[config.mk]
export PLATFORM = ihp-sg13g2
export DESIGN_NAME = hazard_scheduler
export DESIGN_NICKNAME = d
export VERILOG_FILES = /design/src/rtl/hazard_scheduler.sv
export SDC_FILE = /design/constraint.sdc
export NUM_CORES = 1
export LEC_CHECK = 0
export BUFFER_PORTS_ARGS = -buffer_cell sg13g2_buf_2
export CORE_UTILIZATION = 30
export CTS_BUF_LIST = sg13g2_buf_2
export CTS_CLUSTER_DIAMETER = 60
export DETAILED_ROUTE_END_ITERATION = 16
export HOLD_SLACK_MARGIN = 0.08
export MAX_ROUTING_LAYER = Metal4
export REMOVE_ABC_BUFFERS = 1
export SLEW_MARGIN = 20
export SYNTH_ARGS = -nofsm -noshare
export SYNTH_HDL_FRONTEND = slang
export SYNTH_SLANG_ARGS = --single-unit
[constraint.sdc]
create_clock -name clk -period 4.5 [get_ports clk]
set_clock_uncertainty 0.2 [all_clocks]
set_input_delay 0 -clock clk [delete_from_list [all_inputs] [get_ports clk]]
set_output_delay 0 -clock clk [all_outputs]
set_load 0.005 [all_outputs]
[src/rtl/hazard_scheduler.sv]
// Hazard controller for the 5-stage RV32I pipeline: operand forwarding selects,
// load-use bubble insertion, data-memory freeze with timeout, and a stall counter.
module hazard_scheduler #(
  parameter int REG_ADDR_WIDTH = 5,
  parameter int MAX_MEM_WAIT   = 15
) (
  input  logic                      clk,
  input  logic                      reset_n,
  input  logic [REG_ADDR_WIDTH-1:0] ID_rs1,
  input  logic [REG_ADDR_WIDTH-1:0] ID_rs2,
  input  logic                      ID_uses_rs1,
  input  logic                      ID_uses_rs2,
  input  logic [REG_ADDR_WIDTH-1:0] EX_rs1,
  input  logic [REG_ADDR_WIDTH-1:0] EX_rs2,
  input  logic                      EX_uses_rs1,
  input  logic                      EX_uses_rs2,
  input  logic [REG_ADDR_WIDTH-1:0] EX_rd,
  input  logic                      EX_reg_write,
  input  logic [6:0]                EX_opcode,
  input  logic [REG_ADDR_WIDTH-1:0] MEM_rd,
  input  logic                      MEM_reg_write,
  input  logic                      MEM_mem_req,
  input  logic                      dmem_ready,
  input  logic [REG_ADDR_WIDTH-1:0] WB_rd,
  input  logic                      WB_reg_write,
  output logic [1:0]                hazard_op,
  output logic [1:0]                wb_hazard_op,
  output logic                      pc_stall,
  output logic                      IF_ID_stall,
  output logic                      ID_EX_stall,
  output logic                      ID_EX_flush,
  output logic                      EX_MEM_stall,
  output logic                      MEM_WB_flush,
  output logic                      mem_timeout,
  output logic [31:0]               stall_cycle_count
);

  localparam logic [6:0] OPCODE_LOAD = 7'b0000011;
  localparam logic [7:0] MAX_WAIT    = 8'(MAX_MEM_WAIT);
  localparam logic [REG_ADDR_WIDTH-1:0] REG_ZERO = {REG_ADDR_WIDTH{1'b0}};

  typedef enum logic [1:0] {
    RUN         = 2'd0,
    LOAD_BUBBLE = 2'd1,
    MEM_WAIT    = 2'd2,
    TIMEOUT     = 2'd3
  } state_t;

  state_t     state_r;
  logic [7:0] wait_cnt_r;
  logic [7:0] wait_nxt_s;
  logic       mem_busy_s;
  logic       load_use_s;
  logic       freeze_s;
  logic       bubble_s;
  logic       mem_fwd1_s, mem_fwd2_s, wb_fwd1_s, wb_fwd2_s;

  function automatic logic fwd_match(input logic wr, input logic [REG_ADDR_WIDTH-1:0] rd,
                                     input logic [REG_ADDR_WIDTH-1:0] src, input logic uses);
    return wr & (rd != REG_ZERO) & (rd == src) & uses;
  endfunction

  assign mem_busy_s = MEM_mem_req & ~dmem_ready;
  assign load_use_s = (EX_opcode == OPCODE_LOAD) & EX_reg_write & (EX_rd != REG_ZERO) &
                      ((ID_uses_rs1 & (ID_rs1 == EX_rd)) | (ID_uses_rs2 & (ID_rs2 == EX_rd)));
  assign wait_nxt_s = wait_cnt_r + 8'd1;

  assign mem_fwd1_s = fwd_match(MEM_reg_write, MEM_rd, EX_rs1, EX_uses_rs1);
  assign mem_fwd2_s = fwd_match(MEM_reg_write, MEM_rd, EX_rs2, EX_uses_rs2);
  assign wb_fwd1_s  = fwd_match(WB_reg_write, WB_rd, EX_rs1, EX_uses_rs1);
  assign wb_fwd2_s  = fwd_match(WB_reg_write, WB_rd, EX_rs2, EX_uses_rs2);

  // Freeze/bubble decision from state; the release cycle of MEM_WAIT re-checks load-use.
  always_comb begin
    freeze_s = 1'b0;
    bubble_s = 1'b0;
    case (state_r)
      RUN, MEM_WAIT: begin
        if (mem_busy_s) begin
          freeze_s = 1'b1;
        end else if (load_use_s) begin
          bubble_s = 1'b1;
        end else begin
          bubble_s = 1'b0;
        end
      end
      LOAD_BUBBLE: begin
        if (mem_busy_s) begin
          freeze_s = 1'b1;
        end else begin
          freeze_s = 1'b0;
        end
      end
      TIMEOUT: freeze_s = 1'b1;
      default: freeze_s = 1'b1;
    endcase
  end

  // Output drive; everything combinational is held at zero while in reset.
  always_comb begin
    hazard_op    = 2'b00;
    wb_hazard_op = 2'b00;
    pc_stall     = 1'b0;
    IF_ID_stall  = 1'b0;
    ID_EX_stall  = 1'b0;
    ID_EX_flush  = 1'b0;
    EX_MEM_stall = 1'b0;
    MEM_WB_flush = 1'b0;
    if (reset_n) begin
      hazard_op    = {mem_fwd2_s, mem_fwd1_s};
      wb_hazard_op = {wb_fwd2_s & ~mem_fwd2_s, wb_fwd1_s & ~mem_fwd1_s};
      pc_stall     = freeze_s | bubble_s;
      IF_ID_stall  = freeze_s | bubble_s;
      ID_EX_stall  = freeze_s;
      ID_EX_flush  = bubble_s;
      EX_MEM_stall = freeze_s;
      MEM_WB_flush = freeze_s;
    end else begin
      hazard_op    = 2'b00;
      wb_hazard_op = 2'b00;
    end
  end

  // Scheduler state, memory-wait counter, sticky timeout and stall counter.
  always_ff @(posedge clk) begin
    if (!reset_n) begin
      state_r           <= RUN;
      wait_cnt_r        <= 8'd0;
      mem_timeout       <= 1'b0;
      stall_cycle_count <= 32'd0;
    end else begin
      if (pc_stall && (stall_cycle_count != 32'hFFFF_FFFF)) begin
        stall_cycle_count <= stall_cycle_count + 32'd1;
      end
      case (state_r)
        RUN, LOAD_BUBBLE: begin
          if (mem_busy_s) begin
            wait_cnt_r <= 8'd1;
            if (8'd1 >= MAX_WAIT) begin
              state_r     <= TIMEOUT;
              mem_timeout <= 1'b1;
            end else begin
              state_r <= MEM_WAIT;
            end
          end else if ((state_r == RUN) && load_use_s) begin
            state_r <= LOAD_BUBBLE;
          end else begin
            state_r <= RUN;
          end
        end
        MEM_WAIT: begin
          if (mem_busy_s) begin
            wait_cnt_r <= wait_nxt_s;
            if (wait_nxt_s >= MAX_WAIT) begin
              state_r     <= TIMEOUT;
              mem_timeout <= 1'b1;
            end
          end else begin
            wait_cnt_r <= 8'd0;
            state_r    <= load_use_s ? LOAD_BUBBLE : RUN;
          end
        end
        TIMEOUT: mem_timeout <= 1'b1;
        default: state_r <= RUN;
      endcase
    end
  end

endmodule

==> results_dict.tcl, run 1 <==
set metrics [dict create \
    status "finished, final reports clean" \
    final.setup.tns_ps 0 \
    drive_gt1_share_pct 20.71 \
    fanout_violations 0 \
    start_util_pct 30.64 \
    min_delay_path_depth 5 \
    synthesis.area_mm2 0.005449 \
    grt_max_degree 9 \
    worstPathArrival_ps 2380 \
    diodes 0 \
    fin_area_mm2 0.006884 \
    fin_cells 536 \
    dr.pass1.iters 6 \
    yosysMostFrequentCell "dfrbpq_1" \
    slew_viol_final 0 \
    yosysTopAreaCellShare_pct 38.66 \
    clk_latency_ps 260 \
    crit_fanout 7 \
    htreeDepth 3 \
    tightest_slew_ps 309.8 \
    period_share_pct 53.89 \
    final_antenna_net_count 0 \
    placed_area_mm2 0.006563 \
    routed-via-count 2996 \
    rsz0062_at_grt "no" \
    powerDensity_mw_per_mm2 103.9 \
    netlist_top_cells_area "dfrbpq_1, xor2_1, nand3_1, a21o_1, nor2_1" \
    hold_viol_final 0 \
    power_leakage_nw 698.2 \
    grt_pass1_wl_mm 19.97 \
    antenna_found_initial 0 \
    yosys_warnings 1 \
    p_comb_share_pct 9.2 \
    synth_xor_area_share_pct 8.259 \
    start_kind "primary input" \
    clock-sinks 43 \
    path_cells "dlygate4sd3_1 -> buf_2 -> nor2b_1 -> dlygate4sd3_1 -> nor4_2 -> nand4_1 -> o21ai_1 -> buf_1 -> buf_1 -> buf_1 -> and4_1 -> mux2_1" \
    swShare_pct 17.73 \
    ctsResizeCount 0 \
    r2r_cells 8 \
    syn_inst 372 \
    min-delay-start "EX_rs2[4]" \
    synth.area.mux_share_pct 3.996 \
    ys_seq_area_share_pct 38.66 \
    path_class "in -> reg" \
    seq_power_share_pct 71.9 \
    setup_violations 0 \
    multi_input_area_mm2 0.002997 \
    drc 0 \
    fin_nets 586 \
    cp_slowest_cell "dlygate4sd3_1" \
    setup.worst_path.end_class "flop" \
    grtUsageTotal_pct 8.402 \
    dieWidth_um 169.8 \
    routed_via_density 5.590 \
    r2r_setup_slack_ps 2470 \
    fmax_mhz 412.3 \
    gp_congestion 0.6384 \
    overflow 0 \
    yosysUniqueCellTypes 34 \
    area_growth_pct 26.34 \
    synthFlopType "dfrbpq_1" \
    placed_cells 509 \
    yosys-top-cells-count "dfrbpq_1, nand3_1, nor2_1" \
    drv_cap 0 \
    utilization_pct 38.71 \
    drt-initial-drc-count 127 \
    io_buffers 95 \
    cts_tree "built" \
    first_global_vias 3026 \
    boundaryPins 96 \
    yosysTopAreaCell "dfrbpq_1" \
    regToRegEndpoint "stall_cycle_count[2]" \
    cp.required_ps 4460 \
    hp-class "in -> out" \
    wl_mm 12.54 \
    cts_inserted_buffers 9 \
    routedWlPerCell_um 23.40 \
    clk_path_buf_depth 2 \
    fill_cells 1187 \
    ys_ff_latch 43 \
    irDropWorstVdd_mv 0.7529 \
    fin_crit_ps 2425 \
    avgSynthCellArea_um2 14.65 \
    critPathLaunch "MEM_mem_req" \
    pwr-share-clk_pct 18.9 \
    r2r-start "state_r[0]" \
    hold_ws_ps 101.0 \
    core_mm2 0.01778 \
    seqCellArea_mm2 0.002107 \
    synth_comb_area_leader "simple AND/OR/NAND/NOR gates" \
    tap-cell-count 0 \
    path_clk_slew_ps 80 \
    dp_hpwl_mm 10.32 \
    slowest_delay_ps 410 \
    crit_top_cell "buf_1" \
    cts_root_buf "buf_2" \
    die-area_mm2 0.02882 \
    p_int_uw 587.6 \
    hold_end "hazard_op[1]" \
    synth-simple-area-share_pct 29.94 \
    slew_headroom_pct 87.65 \
    rows 35 \
    synth-compound-area-share_pct 12.82 \
    switchingPower_uw 126.7 \
    fp.dieH_um 169.8 \
]
worst max-delay path, delay by kind of cell:
family	cells	cell delay, ps
AND/OR/NAND/NOR	4	570
AO/OA/AOI/OAI	1	270
buffers and inverters	6	1380
multiplexers	1	160
registers in the layout, summed over array words and instances (netlist names):
name and cells:
mem_timeout 1, state_r 2, wait_cnt_r 8, stall_cycle_count 32
through the flow:
step | setup WS [ps] | total power, mW
after floorplan | 1968 | 0.5538
after global placement | 2563 | 0.5843
after detailed placement | 2512 | 0.5858
after CTS | 2119 | 0.7197
after global routing | 1969 | 0.7430
final | 2075 | 0.7151
power groups by stage:
| stage | Clock, mW | Combinational, mW | Sequential, mW |
|---|---|---|---|
| 2_1_floorplan | 0 | 0.0288 | 0.525 |
| 3_3_place_gp | 0 | 0.0590 | 0.525 |
| 3_5_place_dp | 0 | 0.0605 | 0.525 |
| 4_1_cts | 0.141 | 0.0649 | 0.513 |
| 5_1_grt | 0.159 | 0.0721 | 0.512 |
| 6_report | 0.135 | 0.0655 | 0.514 |
area by class of cell:
class                      count  share of cell area (%)
timing repair buffer         126                   17.50
tie                           43                   4.533
inverter                      28                   2.240
clock buffer                   9                   1.186
sequential                    43                   30.60
multi-input combinational    282                   43.54
clock inverter                 5                  0.3954
placed cells by master, fill, tap and decap left out, types with 5 or more instances in the layout:
| cell | count |
|---|---|
| and4_1 | 5 |
| nand4_1 | 12 |
| buf_1 | 18 |
| nor3_1 | 15 |
| xor2_1 | 25 |
| inv_1 | 32 |
| a21o_1 | 19 |
| and2_1 | 21 |
| nor4_1 | 9 |
| buf_2 | 104 |
| nand3_1 | 33 |
| dfrbpq_1 | 43 |
| o21ai_1 | 19 |
| nor2_1 | 33 |
| xnor2_1 | 6 |
| dlygate4sd3_1 | 13 |
| nand2_1 | 16 |
| nor2b_1 | 5 |
| mux2_1 | 12 |
| tiehi | 43 |
| a21oi_1 | 25 |
worst max-delay path by stage:
| stage | to | slack (ps) | cells after the start |
|---|---|---|---|
| finish | stall_cycle_count[2] | 2070 | 12 |
| CTS | stall_cycle_count[0] | 2120 | 13 |
| detailed placement | stall_cycle_count[0] | 2510 | 11 |
| floorplan | stall_cycle_count[2] | 1970 | 5 |
| global placement | stall_cycle_count[2] | 2560 | 10 |
| global route | IF_ID_stall | 1970 | 11 |
kinds of logic (layout without fill, tap and decap cells):
family | after synthesis | in the layout
buffers and inverters | 46 | 168
other | 1 | 43
and+or+nand+nor | 171 | 171
DFF | 43 | 43
muxes | 12 | 12
AOI/OAI and AO/OA | 68 | 68
xor gates and xnor gates | 31 | 31
repair_timing:
action / CTS / global route
hold buffers: 13 / 0
setup endpoints to repair: 0 / 0
hold endpoints to repair: 33 / 0
setup buffers: 0 / 0
per-layer routing:
layer   global-route usage [%]  share of wire, %  routed length [µm]
Metal4                 0.07910               2.0                 249
Metal2                   16.37                58                7264
Metal5                       -                 0                   0
Metal3                   8.673                40                5029
Note: power is estimated with default switching activity, not from simulation.
==> run 2: changes to the inputs <==
--- a/config.mk
+++ b/config.mk
@@ -5,6 +5,7 @@
 export SDC_FILE = /design/constraint.sdc
 export NUM_CORES = 1
 export LEC_CHECK = 0
+export ABC_AREA = 1
 export BUFFER_PORTS_ARGS = -buffer_cell sg13g2_buf_2
 export CORE_UTILIZATION = 30
 export CTS_BUF_LIST = sg13g2_buf_2
==> constraint.sdc (replaced) <==
create_clock -name clk -period 2 [get_ports clk]
set_clock_uncertainty 0.2 [all_clocks]
set_input_delay 0 -clock clk [delete_from_list [all_inputs] [get_ports clk]]
set_output_delay 0 -clock clk [all_outputs]
set_load 0.005 [all_outputs]
==> results_dict.tcl, run 2 <==
set metrics [dict create \
    crit_top_cell "nor3_2" \
    cts_inserted_buffers 9 \
    r2r_cells 17 \
    powerDensity_mw_per_mm2 215.3 \
    path_cells "nand3_1 -> nor3_2 -> nand4_1 -> nor3_2 -> nand4_1 -> buf_2 -> nor3_2 -> nand3_1 -> nor3_2 -> nand3_1 -> nor3_2 -> nand3_1 -> buf_4 -> nand2_2 -> buf_2 -> nand2_2 -> a21oi_2" \
    synth.area.mux_share_pct 0 \
    crit_fanout 6 \
    cts_root_buf "buf_2" \
    hold_end "wb_hazard_op[0]" \
    dieWidth_um 168.8 \
    start_kind "flop" \
    clk_path_buf_depth 2 \
    top_register "stall_cycle_count" \
    reg.largest.list "stall_cycle_count x32, wait_cnt_r x8, state_r x2" \
    synth_comb_area_leader "simple AND/OR/NAND/NOR gates" \
    total_power_mw 1.639 \
    boundaryPins 96 \
    drt-initial-drc-count 199 \
    cp_slowest_cell "dfrbpq_1" \
    ys_seq_area_share_pct 39.22 \
    wl_mm 13.20 \
    violations "negative setup slack" \
    fin_cells 653 \
    syn_inst 425 \
    clock-sinks 43 \
    final_cell_mix "buf_2, inv_1, buf_1, nand2_1" \
    setup_violations 32 \
    synthesis.area_mm2 0.005371 \
    diodes 0 \
    hold_viol_final 0 \
    cts_tree "built" \
    yosysMostFrequentCell "nand2_1" \
    rows 35 \
    hold_ws_ps 91.31 \
    clk_latency_ps 270 \
    drv_cap 0 \
    fin_nets 703 \
    placed_cells 597 \
    r2r-start "stall_cycle_count[1]" \
    rsz0062_at_grt "yes" \
    yosys-top-cells-count "nand2_1, inv_1, a21oi_1" \
    path_buf_inv 3 \
    grt_pass1_wl_mm 21.28 \
    synth-compound-area-share_pct 12.60 \
    io_buffers 95 \
    hp-class "in -> out" \
    fp.dieH_um 168.8 \
    min_delay_path_depth 6 \
    period_share_pct 112.8 \
    core_mm2 0.01765 \
    critPathTopFamily "simple AND/OR/NAND/NOR gates" \
    tightest_slew_ps 304.0 \
    r2r_setup_slack_ps -260 \
    routed_via_density 5.136 \
    final.setup.tns_ps -7017 \
    grt_max_degree 9 \
    die-area_mm2 0.02849 \
    path_class "reg -> reg" \
    placed_area_mm2 0.006838 \
    irDropWorstVdd_mv 5.544 \
    yosysTopAreaCellShare_pct 39.22 \
    cp.required_ps 1940 \
    fin_ws_ps -256.6 \
    drc 0 \
    dr.pass1.iters 4 \
    power_leakage_nw 658.4 \
    fmax_mhz 443.1 \
    yosys_warnings 1 \
    fanout_violations 0 \
    area_growth_pct 41.72 \
    synthFlopType "dfrbpq_1" \
    tap-cell-count 0 \
    synth_xor_area_share_pct 6.757 \
    yosysTopAreaCell "dfrbpq_1" \
    min-delay-start "EX_uses_rs1" \
    setup.worst_path.end_class "flop" \
    largest_register_ffs 32 \
    netlist_top_cells_area "dfrbpq_1, nand2_1, a21oi_1, inv_1, nand3_1" \
    routedWlPerCell_um 20.21 \
    yosysUniqueCellTypes 23 \
    ys_ff_latch 43 \
    status "finished with violations" \
    slowest_delay_ps 200 \
    fin_area_mm2 0.007611 \
    drive_gt1_share_pct 25.42 \
    antenna_found_initial 0 \
    worstPathArrival_ps 2200 \
    final_antenna_net_count 0 \
    overflow 0 \
    start_util_pct 30.42 \
    fin_crit_ps 2257 \
    first_global_vias 3474 \
    fill_cells 1123 \
    synth-simple-area-share_pct 31.96 \
    avgSynthCellArea_um2 12.64 \
    gp_congestion 0.7331 \
    routed-via-count 3354 \
    dp_hpwl_mm 10.38 \
    path_clk_slew_ps 70 \
    regToRegEndpoint "stall_cycle_count[2]" \
    slew_headroom_pct 87.88 \
    grtUsageTotal_pct 8.844 \
    htreeDepth 3 \
    final_common_cell "buf_2" \
    slew_viol_final 0 \
]
-- run 2: cell types whose count changed in the layout (fill, tap and decap cells not counted), moves of 9 or more --
| cell | before | now |
|---|---|---|
| and2_1 | 21 | 3 |
| xor2_1 | 25 | 10 |
| xnor2_1 | 6 | 15 |
| nand2_2 | 0 | 20 |
| nand2_1 | 16 | 53 |
| buf_1 | 18 | 68 |
| mux2_1 | 12 | 0 |
| a21oi_1 | 25 | 37 |
| inv_1 | 32 | 70 |
| a21oi_2 | 0 | 13 |
| a21o_1 | 19 | 0 |
| buf_8 | 0 | 9 |
-- run 2: how the worst max path moves through the flow --
stage	startpoint	endpoint	cells past startpoint
2_1_floorplan	stall_cycle_count[0]	stall_cycle_count[12]	14
3_3_place_gp	stall_cycle_count[2]	stall_cycle_count[28]	15
3_5_place_dp	stall_cycle_count[2]	stall_cycle_count[28]	15
4_1_cts	stall_cycle_count[2]	stall_cycle_count[29]	17
5_1_grt	stall_cycle_count[1]	stall_cycle_count[8]	17
6_report	stall_cycle_count[1]	stall_cycle_count[2]	17
-- run 2: what timing repair did --
| action | CTS | global route |
|---|---|---|
| hold buffers | 9 | 0 |
| endpoints found under the setup margin | 32 | 34 |
| gates resized for setup | 39 | 17 |
| pin swaps | 12 | 7 |
| setup buffers | 39 | 3 |
| endpoints found under the hold margin | 26 | 0 |
-- run 2: routing by layer --
layer / vias to the layer above / wire (µm) / global-route usage [%]
Metal1: 1833 / - / -
Metal5: - / 0 / -
Metal3: 67 / 5937 / 10.28
Metal4: 0 / 351 / 0
Metal2: 1454 / 6908 / 15.81
-- run 2: cells by family (layout without fill, tap and decap cells) --
family	after synthesis	after routing
other	1	43
AND/OR/NAND/NOR	203	203
buffers and inverters	82	268
AO/OA/AOI/OAI	71	71
flip-flops	43	43
XOR/XNOR	25	25
-- run 2: metrics by stage --
step	util (%)	setup slack, ps
floorplan	-	-1238
global placement	38.74	-220.2
detailed placement	38.74	-245.7
CTS	42.87	-237.6
global route	43.11	-385.4
finish	43.11	-256.6
-- run 2: final cells by class --
| cell class | instances | area, µm² | share of cell area [%] |
|---|---|---|---|
| clock buffers | 9 | 81.65 | 1.073 |
| clock inverters | 5 | 27.22 | 0.3576 |
| inverters | 66 | 361.1 | 4.744 |
| multi-input cells | 299 | 2939 | 38.62 |
| flip-flops and latches | 43 | 2107 | 27.68 |
| tie cells | 43 | 312.1 | 4.100 |
| repair buffers | 188 | 1784 | 23.43 |
-- run 2: where the power goes --
group	internal [mW]	switching (mW)	total (mW)
Clock	0.0966	0.199	0.296
Sequential	1.16	0.00473	1.17
Combinational	0.0815	0.0947	0.176
-- run 2: tightest hold or removal path, delay by kind of cell --
kind / cells / cell delay (ps)
and+or+nand+nor: 4 / 150
buffers and inverters: 2 / 140
